File: config.mk
export PLATFORM = asap7
export DESIGN_NAME = imem_loader
export DESIGN_NICKNAME = d
export VERILOG_FILES = /design/src/rtl/imem_loader.sv
export SDC_FILE = /design/constraint.sdc
export NUM_CORES = 1
export LEC_CHECK = 0
export BUFFER_PORTS_ARGS = -buffer_cell BUFx4_ASAP7_75t_R
export CAP_MARGIN = 40
export CELL_PAD_IN_SITES_DETAIL_PLACEMENT = 1
export CELL_PAD_IN_SITES_GLOBAL_PLACEMENT = 1
export CORE_MARGIN = 1.5
export CORE_UTILIZATION = 49
export CORNER = TC
export DETAILED_ROUTE_END_ITERATION = 10
export PLACE_DENSITY = 0.87
export SYNTH_ARGS = -nofsm -noshare
export SYNTH_HDL_FRONTEND = slang
export SYNTH_SLANG_ARGS = --single-unit
File: constraint.sdc
# times in ps, capacitances in fF
create_clock -name clk -period 746 [get_ports clk]
set_input_delay 37.3 -clock clk [delete_from_list [all_inputs] [get_ports clk]]
set_output_delay 37.3 -clock clk [all_outputs]
set_load 2 [all_outputs]
File: src/rtl/imem_loader.sv
// Instruction-memory loader: packs a valid/ready byte stream into little-endian
// 32-bit words, writes them sequentially and holds the core while loading.
module imem_loader #(
    parameter int          DEPTH_WORDS = 64,
    parameter logic [31:0] BASE_ADDR   = 32'h0000_0000,
    parameter int          LEN_W       = 16
) (
    input  logic             clk,
    input  logic             reset,
    input  logic             start,
    input  logic [LEN_W-1:0] len_words,
    input  logic             byte_valid,
    input  logic [7:0]       byte_data,
    output logic             byte_ready,
    output logic             we,
    output logic [31:0]      wa,
    output logic [31:0]      wd,
    output logic             busy,
    output logic             cpu_hold,
    output logic             done,
    output logic             error
);

    localparam int IDX_W = (DEPTH_WORDS > 1) ? $clog2(DEPTH_WORDS) : 1;

    typedef enum logic [1:0] {
        ST_IDLE  = 2'd0,
        ST_RECV  = 2'd1,
        ST_WRITE = 2'd2,
        ST_DONE  = 2'd3
    } state_t;

    state_t             state_r, state_next_s;
    logic [1:0]         byte_idx_r, byte_idx_next_s;
    logic [IDX_W-1:0]   word_idx_r, word_idx_next_s;
    logic [LEN_W-1:0]   len_r, len_next_s;
    logic [31:0]        word_r, word_next_s;
    logic               error_r, error_next_s;
    logic               len_ok_s, last_word_s;

    logic               byte_ready_r, we_r, busy_r, cpu_hold_r, done_r;
    logic               byte_ready_next_s, we_next_s, busy_next_s, cpu_hold_next_s, done_next_s;
    logic [31:0]        wa_r, wd_r, wa_next_s, wd_next_s;

    assign len_ok_s    = (len_words != {LEN_W{1'b0}}) && (len_words <= LEN_W'(DEPTH_WORDS));
    assign last_word_s = (LEN_W'(word_idx_r) == (len_r - LEN_W'(1)));

    // State register and datapath registers
    always_ff @(posedge clk or posedge reset) begin
        if (reset) begin
            state_r    <= ST_IDLE;
            byte_idx_r <= 2'd0;
            word_idx_r <= {IDX_W{1'b0}};
            len_r      <= {LEN_W{1'b0}};
            word_r     <= 32'h0000_0000;
            error_r    <= 1'b0;
        end else begin
            state_r    <= state_next_s;
            byte_idx_r <= byte_idx_next_s;
            word_idx_r <= word_idx_next_s;
            len_r      <= len_next_s;
            word_r     <= word_next_s;
            error_r    <= error_next_s;
        end
    end

    // Next-state and datapath update logic
    always_comb begin
        state_next_s    = state_r;
        byte_idx_next_s = byte_idx_r;
        word_idx_next_s = word_idx_r;
        len_next_s      = len_r;
        word_next_s     = word_r;
        error_next_s    = error_r;
        case (state_r)
            ST_IDLE: begin
                if (start) begin
                    if (len_ok_s) begin
                        len_next_s      = len_words;
                        error_next_s    = 1'b0;
                        byte_idx_next_s = 2'd0;
                        word_idx_next_s = {IDX_W{1'b0}};
                        word_next_s     = 32'h0000_0000;
                        state_next_s    = ST_RECV;
                    end else begin
                        error_next_s = 1'b1;
                    end
                end else begin
                    state_next_s = ST_IDLE;
                end
            end
            ST_RECV: begin
                // byte_ready is high throughout RECV, so valid alone completes a transfer
                if (byte_valid) begin
                    case (byte_idx_r)
                        2'd0:    word_next_s[7:0]   = byte_data;
                        2'd1:    word_next_s[15:8]  = byte_data;
                        2'd2:    word_next_s[23:16] = byte_data;
                        2'd3:    word_next_s[31:24] = byte_data;
                        default: word_next_s        = word_r;
                    endcase
                    byte_idx_next_s = byte_idx_r + 2'd1;
                    if (byte_idx_r == 2'd3) begin
                        state_next_s = ST_WRITE;
                    end else begin
                        state_next_s = ST_RECV;
                    end
                end else begin
                    state_next_s = ST_RECV;
                end
            end
            ST_WRITE: begin
                if (last_word_s) begin
                    state_next_s = ST_DONE;
                end else begin
                    word_idx_next_s = word_idx_r + IDX_W'(1);
                    state_next_s    = ST_RECV;
                end
            end
            ST_DONE: begin
                state_next_s = ST_IDLE;
            end
            default: begin
                state_next_s = ST_IDLE;
            end
        endcase
    end

    // Output decode from the upcoming state so every port leaves a flop
    always_comb begin
        byte_ready_next_s = (state_next_s == ST_RECV);
        we_next_s         = (state_next_s == ST_WRITE);
        busy_next_s       = (state_next_s != ST_IDLE);
        cpu_hold_next_s   = (state_next_s != ST_IDLE);
        done_next_s       = (state_next_s == ST_DONE);
        wa_next_s         = wa_r;
        wd_next_s         = wd_r;
        if (state_next_s == ST_WRITE) begin
            wa_next_s = BASE_ADDR + 32'({word_idx_next_s, 2'b00});
            wd_next_s = word_next_s;
        end else begin
            wa_next_s = wa_r;
            wd_next_s = wd_r;
        end
    end

    // Output registers
    always_ff @(posedge clk or posedge reset) begin
        if (reset) begin
            byte_ready_r <= 1'b0;
            we_r         <= 1'b0;
            busy_r       <= 1'b0;
            cpu_hold_r   <= 1'b0;
            done_r       <= 1'b0;
            wa_r         <= 32'h0000_0000;
            wd_r         <= 32'h0000_0000;
        end else begin
            byte_ready_r <= byte_ready_next_s;
            we_r         <= we_next_s;
            busy_r       <= busy_next_s;
            cpu_hold_r   <= cpu_hold_next_s;
            done_r       <= done_next_s;
            wa_r         <= wa_next_s;
            wd_r         <= wd_next_s;
        end
    end

    assign byte_ready = byte_ready_r;
    assign we         = we_r;
    assign wa         = wa_r;
    assign wd         = wd_r;
    assign busy       = busy_r;
    assign cpu_hold   = cpu_hold_r;
    assign done       = done_r;
    assign error      = error_r;

endmodule
==> results of run 1 <==
## state kept, by name, summed over array words and instances, names as in the netlist
| register | cells |
|---|---|
| byte_idx_r | 2 |
| error | 1 |
| len_r | 16 |
| done | 1 |
| we | 1 |
| state_r | 2 |
| wa | 6 |
| word_idx_r | 6 |
| cpu_hold | 1 |
| wd | 32 |
| byte_ready | 1 |
| word_r | 24 |
## worst max-delay path, delay by kind of cell (launching register included)
kind,cells,cell delay [ps]
AO/OA/AOI/OAI,2,58
flip-flops,1,80
XOR/XNOR,1,22
AND/OR/NAND/NOR,4,185
## metal layers
metal	wire length, µm	share of wire
M2	507	0.36
M3	703	0.50
M4	113	0.080
M5	79	0.056
M6	0	0
M7	0	0
## kinds of logic after synthesis
family,count (synthesis),synth area share
simple gates,117,0.1570
flops,93,0.5180
buf+inv,111,0.1028
other cells,2,0.001285
compound gates,121,0.1971
xor+xnor,10,0.02378
## report_power, final
part | switching [mW] | internal, mW | leakage (nW)
Clock | 0.0505 | 0.0319 | 1.90
Sequential | 0.0390 | 0.217 | 17.4
Combinational | 0.0963 | 0.128 | 46.0
## cell usage in the layout (no fill, tap or decap), drive strengths merged
master / netlist / final
AO22: 1 / 1
XOR2: 4 / 4
AOI21: 4 / 4
OA211: 4 / 4
AND5: 2 / 2
INV: 64 / 67
AO21: 12 / 12
BUF: 47 / 101
NOR3: 1 / 1
OR2: 8 / 8
CKINVDC: 0 / 1
OAI21: 33 / 33
OA21: 62 / 62
XNOR2: 6 / 6
OA31: 4 / 4
OA221: 1 / 1
AND3: 16 / 16
TIELO: 1 / 26
AND2: 12 / 12
TIEHI: 1 / 93
DFFASRHQN: 93 / 93
OR3: 7 / 7
AND4: 5 / 5
NOR2: 16 / 16
NAND2: 46 / 46
OR4: 4 / 4
## how the worst min path moves through the flow
stage	from	to	slack [ps]
after floorplan	byte_data[0]	wd[24]$_DFFE_PP0P_	45
after global placement	wd[25]$_DFFE_PP0P_	wd[25]$_DFFE_PP0P_	57
after detailed placement	wd[27]$_DFFE_PP0P_	wd[27]$_DFFE_PP0P_	57
after CTS	byte_data[3]	word_r[11]$_DFF_PP0_	0.08
after global routing	byte_valid	byte_idx_r[0]$_DFFE_PP0P_	3
final	byte_valid	byte_idx_r[0]$_DFFE_PP0P_	8
## area by class of cell
class | count | area, µm² | area share
inverter | 64 | 2.829 | 0.03422
clock buffer | 12 | 1.239 | 0.01499
timing repair buffer | 89 | 9.317 | 0.1127
clock inverter | 4 | 0.5832 | 0.007056
tie | 119 | 5.205 | 0.06297
sequential | 93 | 35.25 | 0.4265
multi-input combinational | 248 | 25.72 | 0.3112
tap | 86 | 2.508 | 0.03034
## metrics by stage
stage	cell area [µm²]	total power, mW	hold WS, ps
final	82.65	0.5619	8.198
after global routing	82.65	0.5834	2.632
after CTS	81.85	0.5646	0.08195
after detailed placement	79.37	0.4829	56.80
after global placement	78.94	0.4761	56.53
after floorplan	73.18	0.4100	44.51
==> metrics.txt, run 1 <==
result of the run finished, final reports clean; worst clock skew 4.504 ps; Critical Path Max Stage Delay 80 ps; most frequent cell after synthesis DFFASRHQNx1_ASAP7_75t_R; dominant register cell in the synthesized netlist DFFASRHQNx1_ASAP7_75t_R; post-synthesis area per instance 0.1499 µm²; element type at the critical path end register; max-slew headroom at the worst pin 0.3358; Cell Count Post-Placement 684; number of global-route vias before repair 4317; most numerous cell on the critical path AND4x1_ASAP7_75t_R; number of sinks handled by clock tree synthesis 93; cells taking the most area after synthesis DFFASRHQNx1_ASAP7_75t_R (52%), OA21x2_ASAP7_75t_R (9.3%), NAND2x1_ASAP7_75t_R (5.9%); setup slack after placement 371.9 ps; TritonCTS clock tree built; Die W 14.79 µm; post-synthesis sequential area ratio 0.5180; wire length of the first global-routing pass 2.185 mm; unrepaired setup endpoints after global routing false; layout cell share with drive strength beyond 1 0.3386; gpl congestion 0.5264; number of setup violations in the final report 0; utilization of the core after routing 0.6048; routing usage on M4 0.01985; count of unresolved DRC violations after routing 0; cell count of the worst reg-to-reg path 7; number of fillers in the final layout 983; worst min-delay path class primary input to register; reg2reg start len_r[1]$_DFFE_PP0P_; Critical Path Source Type register; cell type contributing the most total cell area after synthesis DFFASRHQNx1_ASAP7_75t_R; clock transition at the register clock pins on the worst setup and hold paths after CTS 28 ps; cell chosen for the clock root BUFx4_ASAP7_75t_R; share of the synthesized area in the top cell type 0.5180; clock latency of the later-clocked register in the worst-skew pair 66 ps; Non-Filler Instances 715; TritonRoute pass-1 iters 4; register bit count reported by yosys 93; highest-delay cell along the critical path DFFASRHQNx1_ASAP7_75t_R; data arrival time of the critical path 414 ps; P&R area growth vs syn 21.44%; power per unit of standard cell area 6799 nW/µm²; worst reg2reg setup slack 380 ps; kind of critical path register to register; number of cells on the worst hold path 3; timing-limited maximum frequency 2734 MHz; post-synthesis cell count 454; Die Y 14.79 µm; GR M3 Demand/Resource 0.1633; Detail Placement HPWL 1.035 mm; ANT nets after route 0; # diodes 0; final period utilization 0.4903; Slew @ Worst Pin 212.5 ps; maximum number of pins on one net before global-route repair 59; starting utilization of the core area 0.4980; core area 136.7 µm²; number of hold violations in the final report 0; post-route setup TNS 0 ps; port bufs 71; Netlist cell types 35; setup slack of the critical path after layout 380.2 ps; Max Cap Violations 0; number of top-level design ports 98; most frequent cells after synthesis DFFASRHQNx1_ASAP7_75t_R (93), INVx1_ASAP7_75t_R (64), OA21x2_ASAP7_75t_R (62), NAND2x1_ASAP7_75t_R (46), BUFx2_ASAP7_75t_R (36); Num CTS Buffers 9; die outline area 218.6 µm²; Vias/cell 6.260; synth warn 1; proportion of synthesized flip-flops having asynchronous set or reset 1.000; placement row count 43; Final Max Slew Viols 0; Required @ worst endpoint 794 ps; total global routing overflow 0; # resized after CTS 0; M2 capacity usage during global routing 0.1741; global router's overall resource usage 0.07980; number of buffers inserted for hold repair after clock tree synthesis 9; count of H-tree levels built during CTS 3; number of buffers added for setup after CTS 0; number of DRC violations after detailed-routing iteration 0 77; Setup crit start len_r[1]$_DFFE_PP0P_; capture point of the worst reg-to-reg path wa[5]$_DFFE_PP0P_; end point of the critical path wa[5]$_DFFE_PP0P_; min cycle time layout 365.8 ps; Worst VDD drop 1575 µV; summed instance area of the synthesized netlist 68.06 µm²; buffer depth of the longest clock path 2; Total Wirelength 1.404 mm; maximum fanout along the worst path 8; static leakage 65.30 nW; post-layout net count 652; vias after detailed routing 4476; global-route layer with the greatest usage M2; per-cell routed wire length 1.964 µm; critical path cell sequence AND4x1 > AND4x2 > XOR2x1 > AND4x1 > AO21x2 > AND3x2 > OA31x2
(Power assumes the default switching activity.)
==> run 2: changes to the inputs <==
- CORE_UTILIZATION: 49 -> 41
- PLACE_DENSITY: 0.87 -> 0.78
- clock period: 746 -> 330 ps (I/O delays scaled with it)
==> metrics.txt, run 2 (same netlist as run 1, synthesis figures left out) <==
result of the run finished, violations left (was finished, final reports clean); violated checks setup timing; Cell Count Post-Placement 714 (was 684); M2 capacity usage during global routing 0.1648 (was 0.1741); Die Y 15.88 µm (was 14.79 µm); power per unit of standard cell area 14850 nW/µm² (was 6799 nW/µm²); total global routing overflow 0 (unchanged); gpl congestion 0.5399 (was 0.5264); maximum fanout along the worst path 6 (was 8); placement row count 47 (was 43); TritonCTS clock tree built (unchanged); standard cell area after detailed placement 81.47 µm² (was 79.37 µm²); count of H-tree levels built during CTS 3 (unchanged); relative contribution of the clock network to total power 0.152 (was 0.147); routing usage on M4 0.02319 (was 0.01985); family of cells with the greatest summed delay on the critical path simple AND/OR/NAND/NOR gates (unchanged); Detail Placement HPWL 1.088 mm (was 1.035 mm); Non-Filler Instances 770 (was 715); fraction of power consumed by sequential logic 0.444 (was 0.455); layout cell share with drive strength beyond 1 0.3861 (was 0.3386); number of setup violations in the final report 6 (was 0); die outline area 252.3 µm² (was 218.6 µm²); final period utilization 1.021 (was 0.4903); critical path cell sequence AND4x2 > BUFx6f > AND3x1 > OA221x2 > OA211x2 > AO21x2 > AND3x2 > OA31x2 (was AND4x1 > AND4x2 > XOR2x1 > AND4x1 > AO21x2 > AND3x2 > OA31x2); number of hold violations in the final report 0 (unchanged); max-slew headroom at the worst pin 0.5035 (was 0.3358); M4 wire length 129 µm (was 113 µm); worst min-delay path class primary input to asynchronous set/reset pin (was primary input to register); timing-limited maximum frequency 2969 MHz (was 2734 MHz); worst clock skew 4.382 ps (was 4.504 ps); overall power of the completed layout 1.284 mW (was 0.5619 mW); min cycle time layout 336.8 ps (was 365.8 ps); Vias/cell 6.056 (was 6.260); # diodes 0 (unchanged); number of top-level design ports 98 (unchanged); Required @ worst endpoint 378 ps (was 794 ps); data arrival time of the critical path 385 ps (was 414 ps); port bufs 71 (unchanged); post-layout net count 699 (was 652); Comb pwr share 0.404 (was 0.399); routed length on M3 710 µm (was 703 µm); global router's overall resource usage 0.07257 (was 0.07980); kind of critical path register to register (unchanged); Routed M2 length 576 µm (was 507 µm); sw frac 0.3305 (was 0.3308); buffer depth of the longest clock path 2 (unchanged); net switching power of the design 0.4243 mW (was 0.1859 mW); number of global-route vias before repair 4561 (was 4317); buffering stage count on the worst path with inverters included 1 (was 0); wire length of the first global-routing pass 2.328 mm (was 2.185 mm); Critical Path Max Stage Delay 71 ps (was 80 ps); number of flip-flops in the largest register 32 (unchanged); Die W 15.88 µm (was 14.79 µm); Total Wirelength 1.460 mm (was 1.404 mm); Pint 0.8594 mW (was 0.3760 mW); count of unresolved DRC violations after routing 0 (unchanged); top library cells by usage in the layout, fill and taps aside DFFASRHQNx1_ASAP7_75t_R (93), TIEHIx1_ASAP7_75t_R (93), BUFx4_ASAP7_75t_R (80) (unchanged); Slew @ Worst Pin 158.9 ps (was 212.5 ps); TritonRoute pass-1 iters 4 (unchanged); number of sinks handled by clock tree synthesis 93 (unchanged); ANT nets after route 0 (unchanged); Worst VDD drop 3650 µV (was 1575 µV); Critical Path Source Type register (unchanged); vias after detailed routing 4663 (was 4476); global-route layer with the greatest usage M2 (unchanged); element type at the critical path end register (unchanged); GR M3 Demand/Resource 0.1448 (was 0.1633); summed area of non-filler cells in the final layout 86.43 µm² (was 82.65 µm²); number of DRC violations after detailed-routing iteration 0 73 (was 77); P&R area growth vs syn 26.99% (was 21.44%); highest-delay cell along the critical path DFFASRHQNx1_ASAP7_75t_R (unchanged); Num CTS Buffers 9 (unchanged); maximum number of pins on one net before global-route repair 54 (was 59); clock latency of the later-clocked register in the worst-skew pair 67 ps (was 66 ps); core area 163.1 µm² (was 136.7 µm²); Max Cap Violations 0 (unchanged); static leakage 71.00 nW (was 65.30 nW); Final Max Slew Viols 0 (unchanged); setup slack of the critical path after layout -6.850 ps (was 380.2 ps); clock transition at the register clock pins on the worst setup and hold paths after CTS 31 ps (was 28 ps); per-cell routed wire length 1.896 µm (was 1.964 µm); starting utilization of the core area 0.4173 (was 0.4980); cell chosen for the clock root BUFx4_ASAP7_75t_R (unchanged); unrepaired setup endpoints after global routing true (was false)
==> run 2: final timing paths <==
| check | start | to | slack [ps] | cells after the start |
|---|---|---|---|---|
| worst min register to register | wd[27]$_DFFE_PP0P_ | wd[27]$_DFFE_PP0P_ | 55 | 1 |
| worst max register to register | len_r[3]$_DFFE_PP0P_ | wa[5]$_DFFE_PP0P_ | -7 | 8 |
| max in group asynchronous | reset | word_idx_r[5]$_DFF_PP0_ | 199 | 5 |
| worst min-delay path | reset | wd[14]$_DFFE_PP0P_ | 7 | 4 |
| min in group clk | start | error$_DFFE_PP0P_ | 10 | 5 |
| worst max-delay path | len_r[3]$_DFFE_PP0P_ | wa[5]$_DFFE_PP0P_ | -7 | 8 |
==> run 2: cell type report <==
| class | instances | area [µm²] |
|---|---|---|
| clock buffers | 11 | 1.196 |
| clock inverters | 5 | 0.7290 |
| fillers | 1150 | 76.66 |
| inverters | 64 | 2.829 |
| multi-input cells | 248 | 25.73 |
| flip-flops and latches | 93 | 35.25 |
| well taps | 94 | 2.741 |
| tie cells | 119 | 5.205 |
| repair buffers | 136 | 12.74 |
==> run 2: through the flow <==
step           worst slack [ps]  utilization  TNS, ps  hold WS [ps]
6_report                 -6.850       0.5299   -30.85         7.058
5_1_grt                  -10.48       0.5299   -66.30         7.597
4_1_cts                  -3.526       0.5294   -13.03         8.220
3_5_place_dp             -8.191       0.4996   -32.93         52.36
3_3_place_gp             -1.312       0.4996   -5.026         51.93
2_1_floorplan           -0.6766            -   -2.446         23.71
==> run 2: power groups by stage <==
stage          combinational (mW)  sequential (mW)  clock (mW)
2_1_floorplan               0.351            0.576           0
4_1_cts                     0.525            0.571       0.199
5_1_grt                     0.547            0.577       0.208
3_3_place_gp                0.508            0.578           0
6_report                    0.519            0.570       0.195
3_5_place_dp                0.515            0.582           0
==> run 2: per-layer routing <==
layer,vias to the layer above,share of wire
M1,1746,-
M2,2607,0.39
M3,259,0.49
M4,51,0.088
M5,0,0.030
M6,0,0
M7,-,0
==> run 2: timing repair <==
item / 4_1_cts / 5_1_grt
hold buffers: 37 / 0
endpoints found under the setup margin: 12 / 12
pin swaps: 5 / 3
endpoints found under the hold margin: 81 / 0
setup buffers: 2 / 1
resized for setup: 2 / 0
==> run 2: worst register-to-register path, stage delays in order (launching register included) <==
cell and delay [ps]:
DFFASRHQNx1_ASAP7_75t_R 71, AND4x2_ASAP7_75t_R 52, BUFx6f_ASAP7_75t_R 24, AND3x1_ASAP7_75t_R 27, OA221x2_ASAP7_75t_R 22, OA211x2_ASAP7_75t_R 32, AO21x2_ASAP7_75t_R 31, AND3x2_ASAP7_75t_R 34
OA31x2_ASAP7_75t_R 26
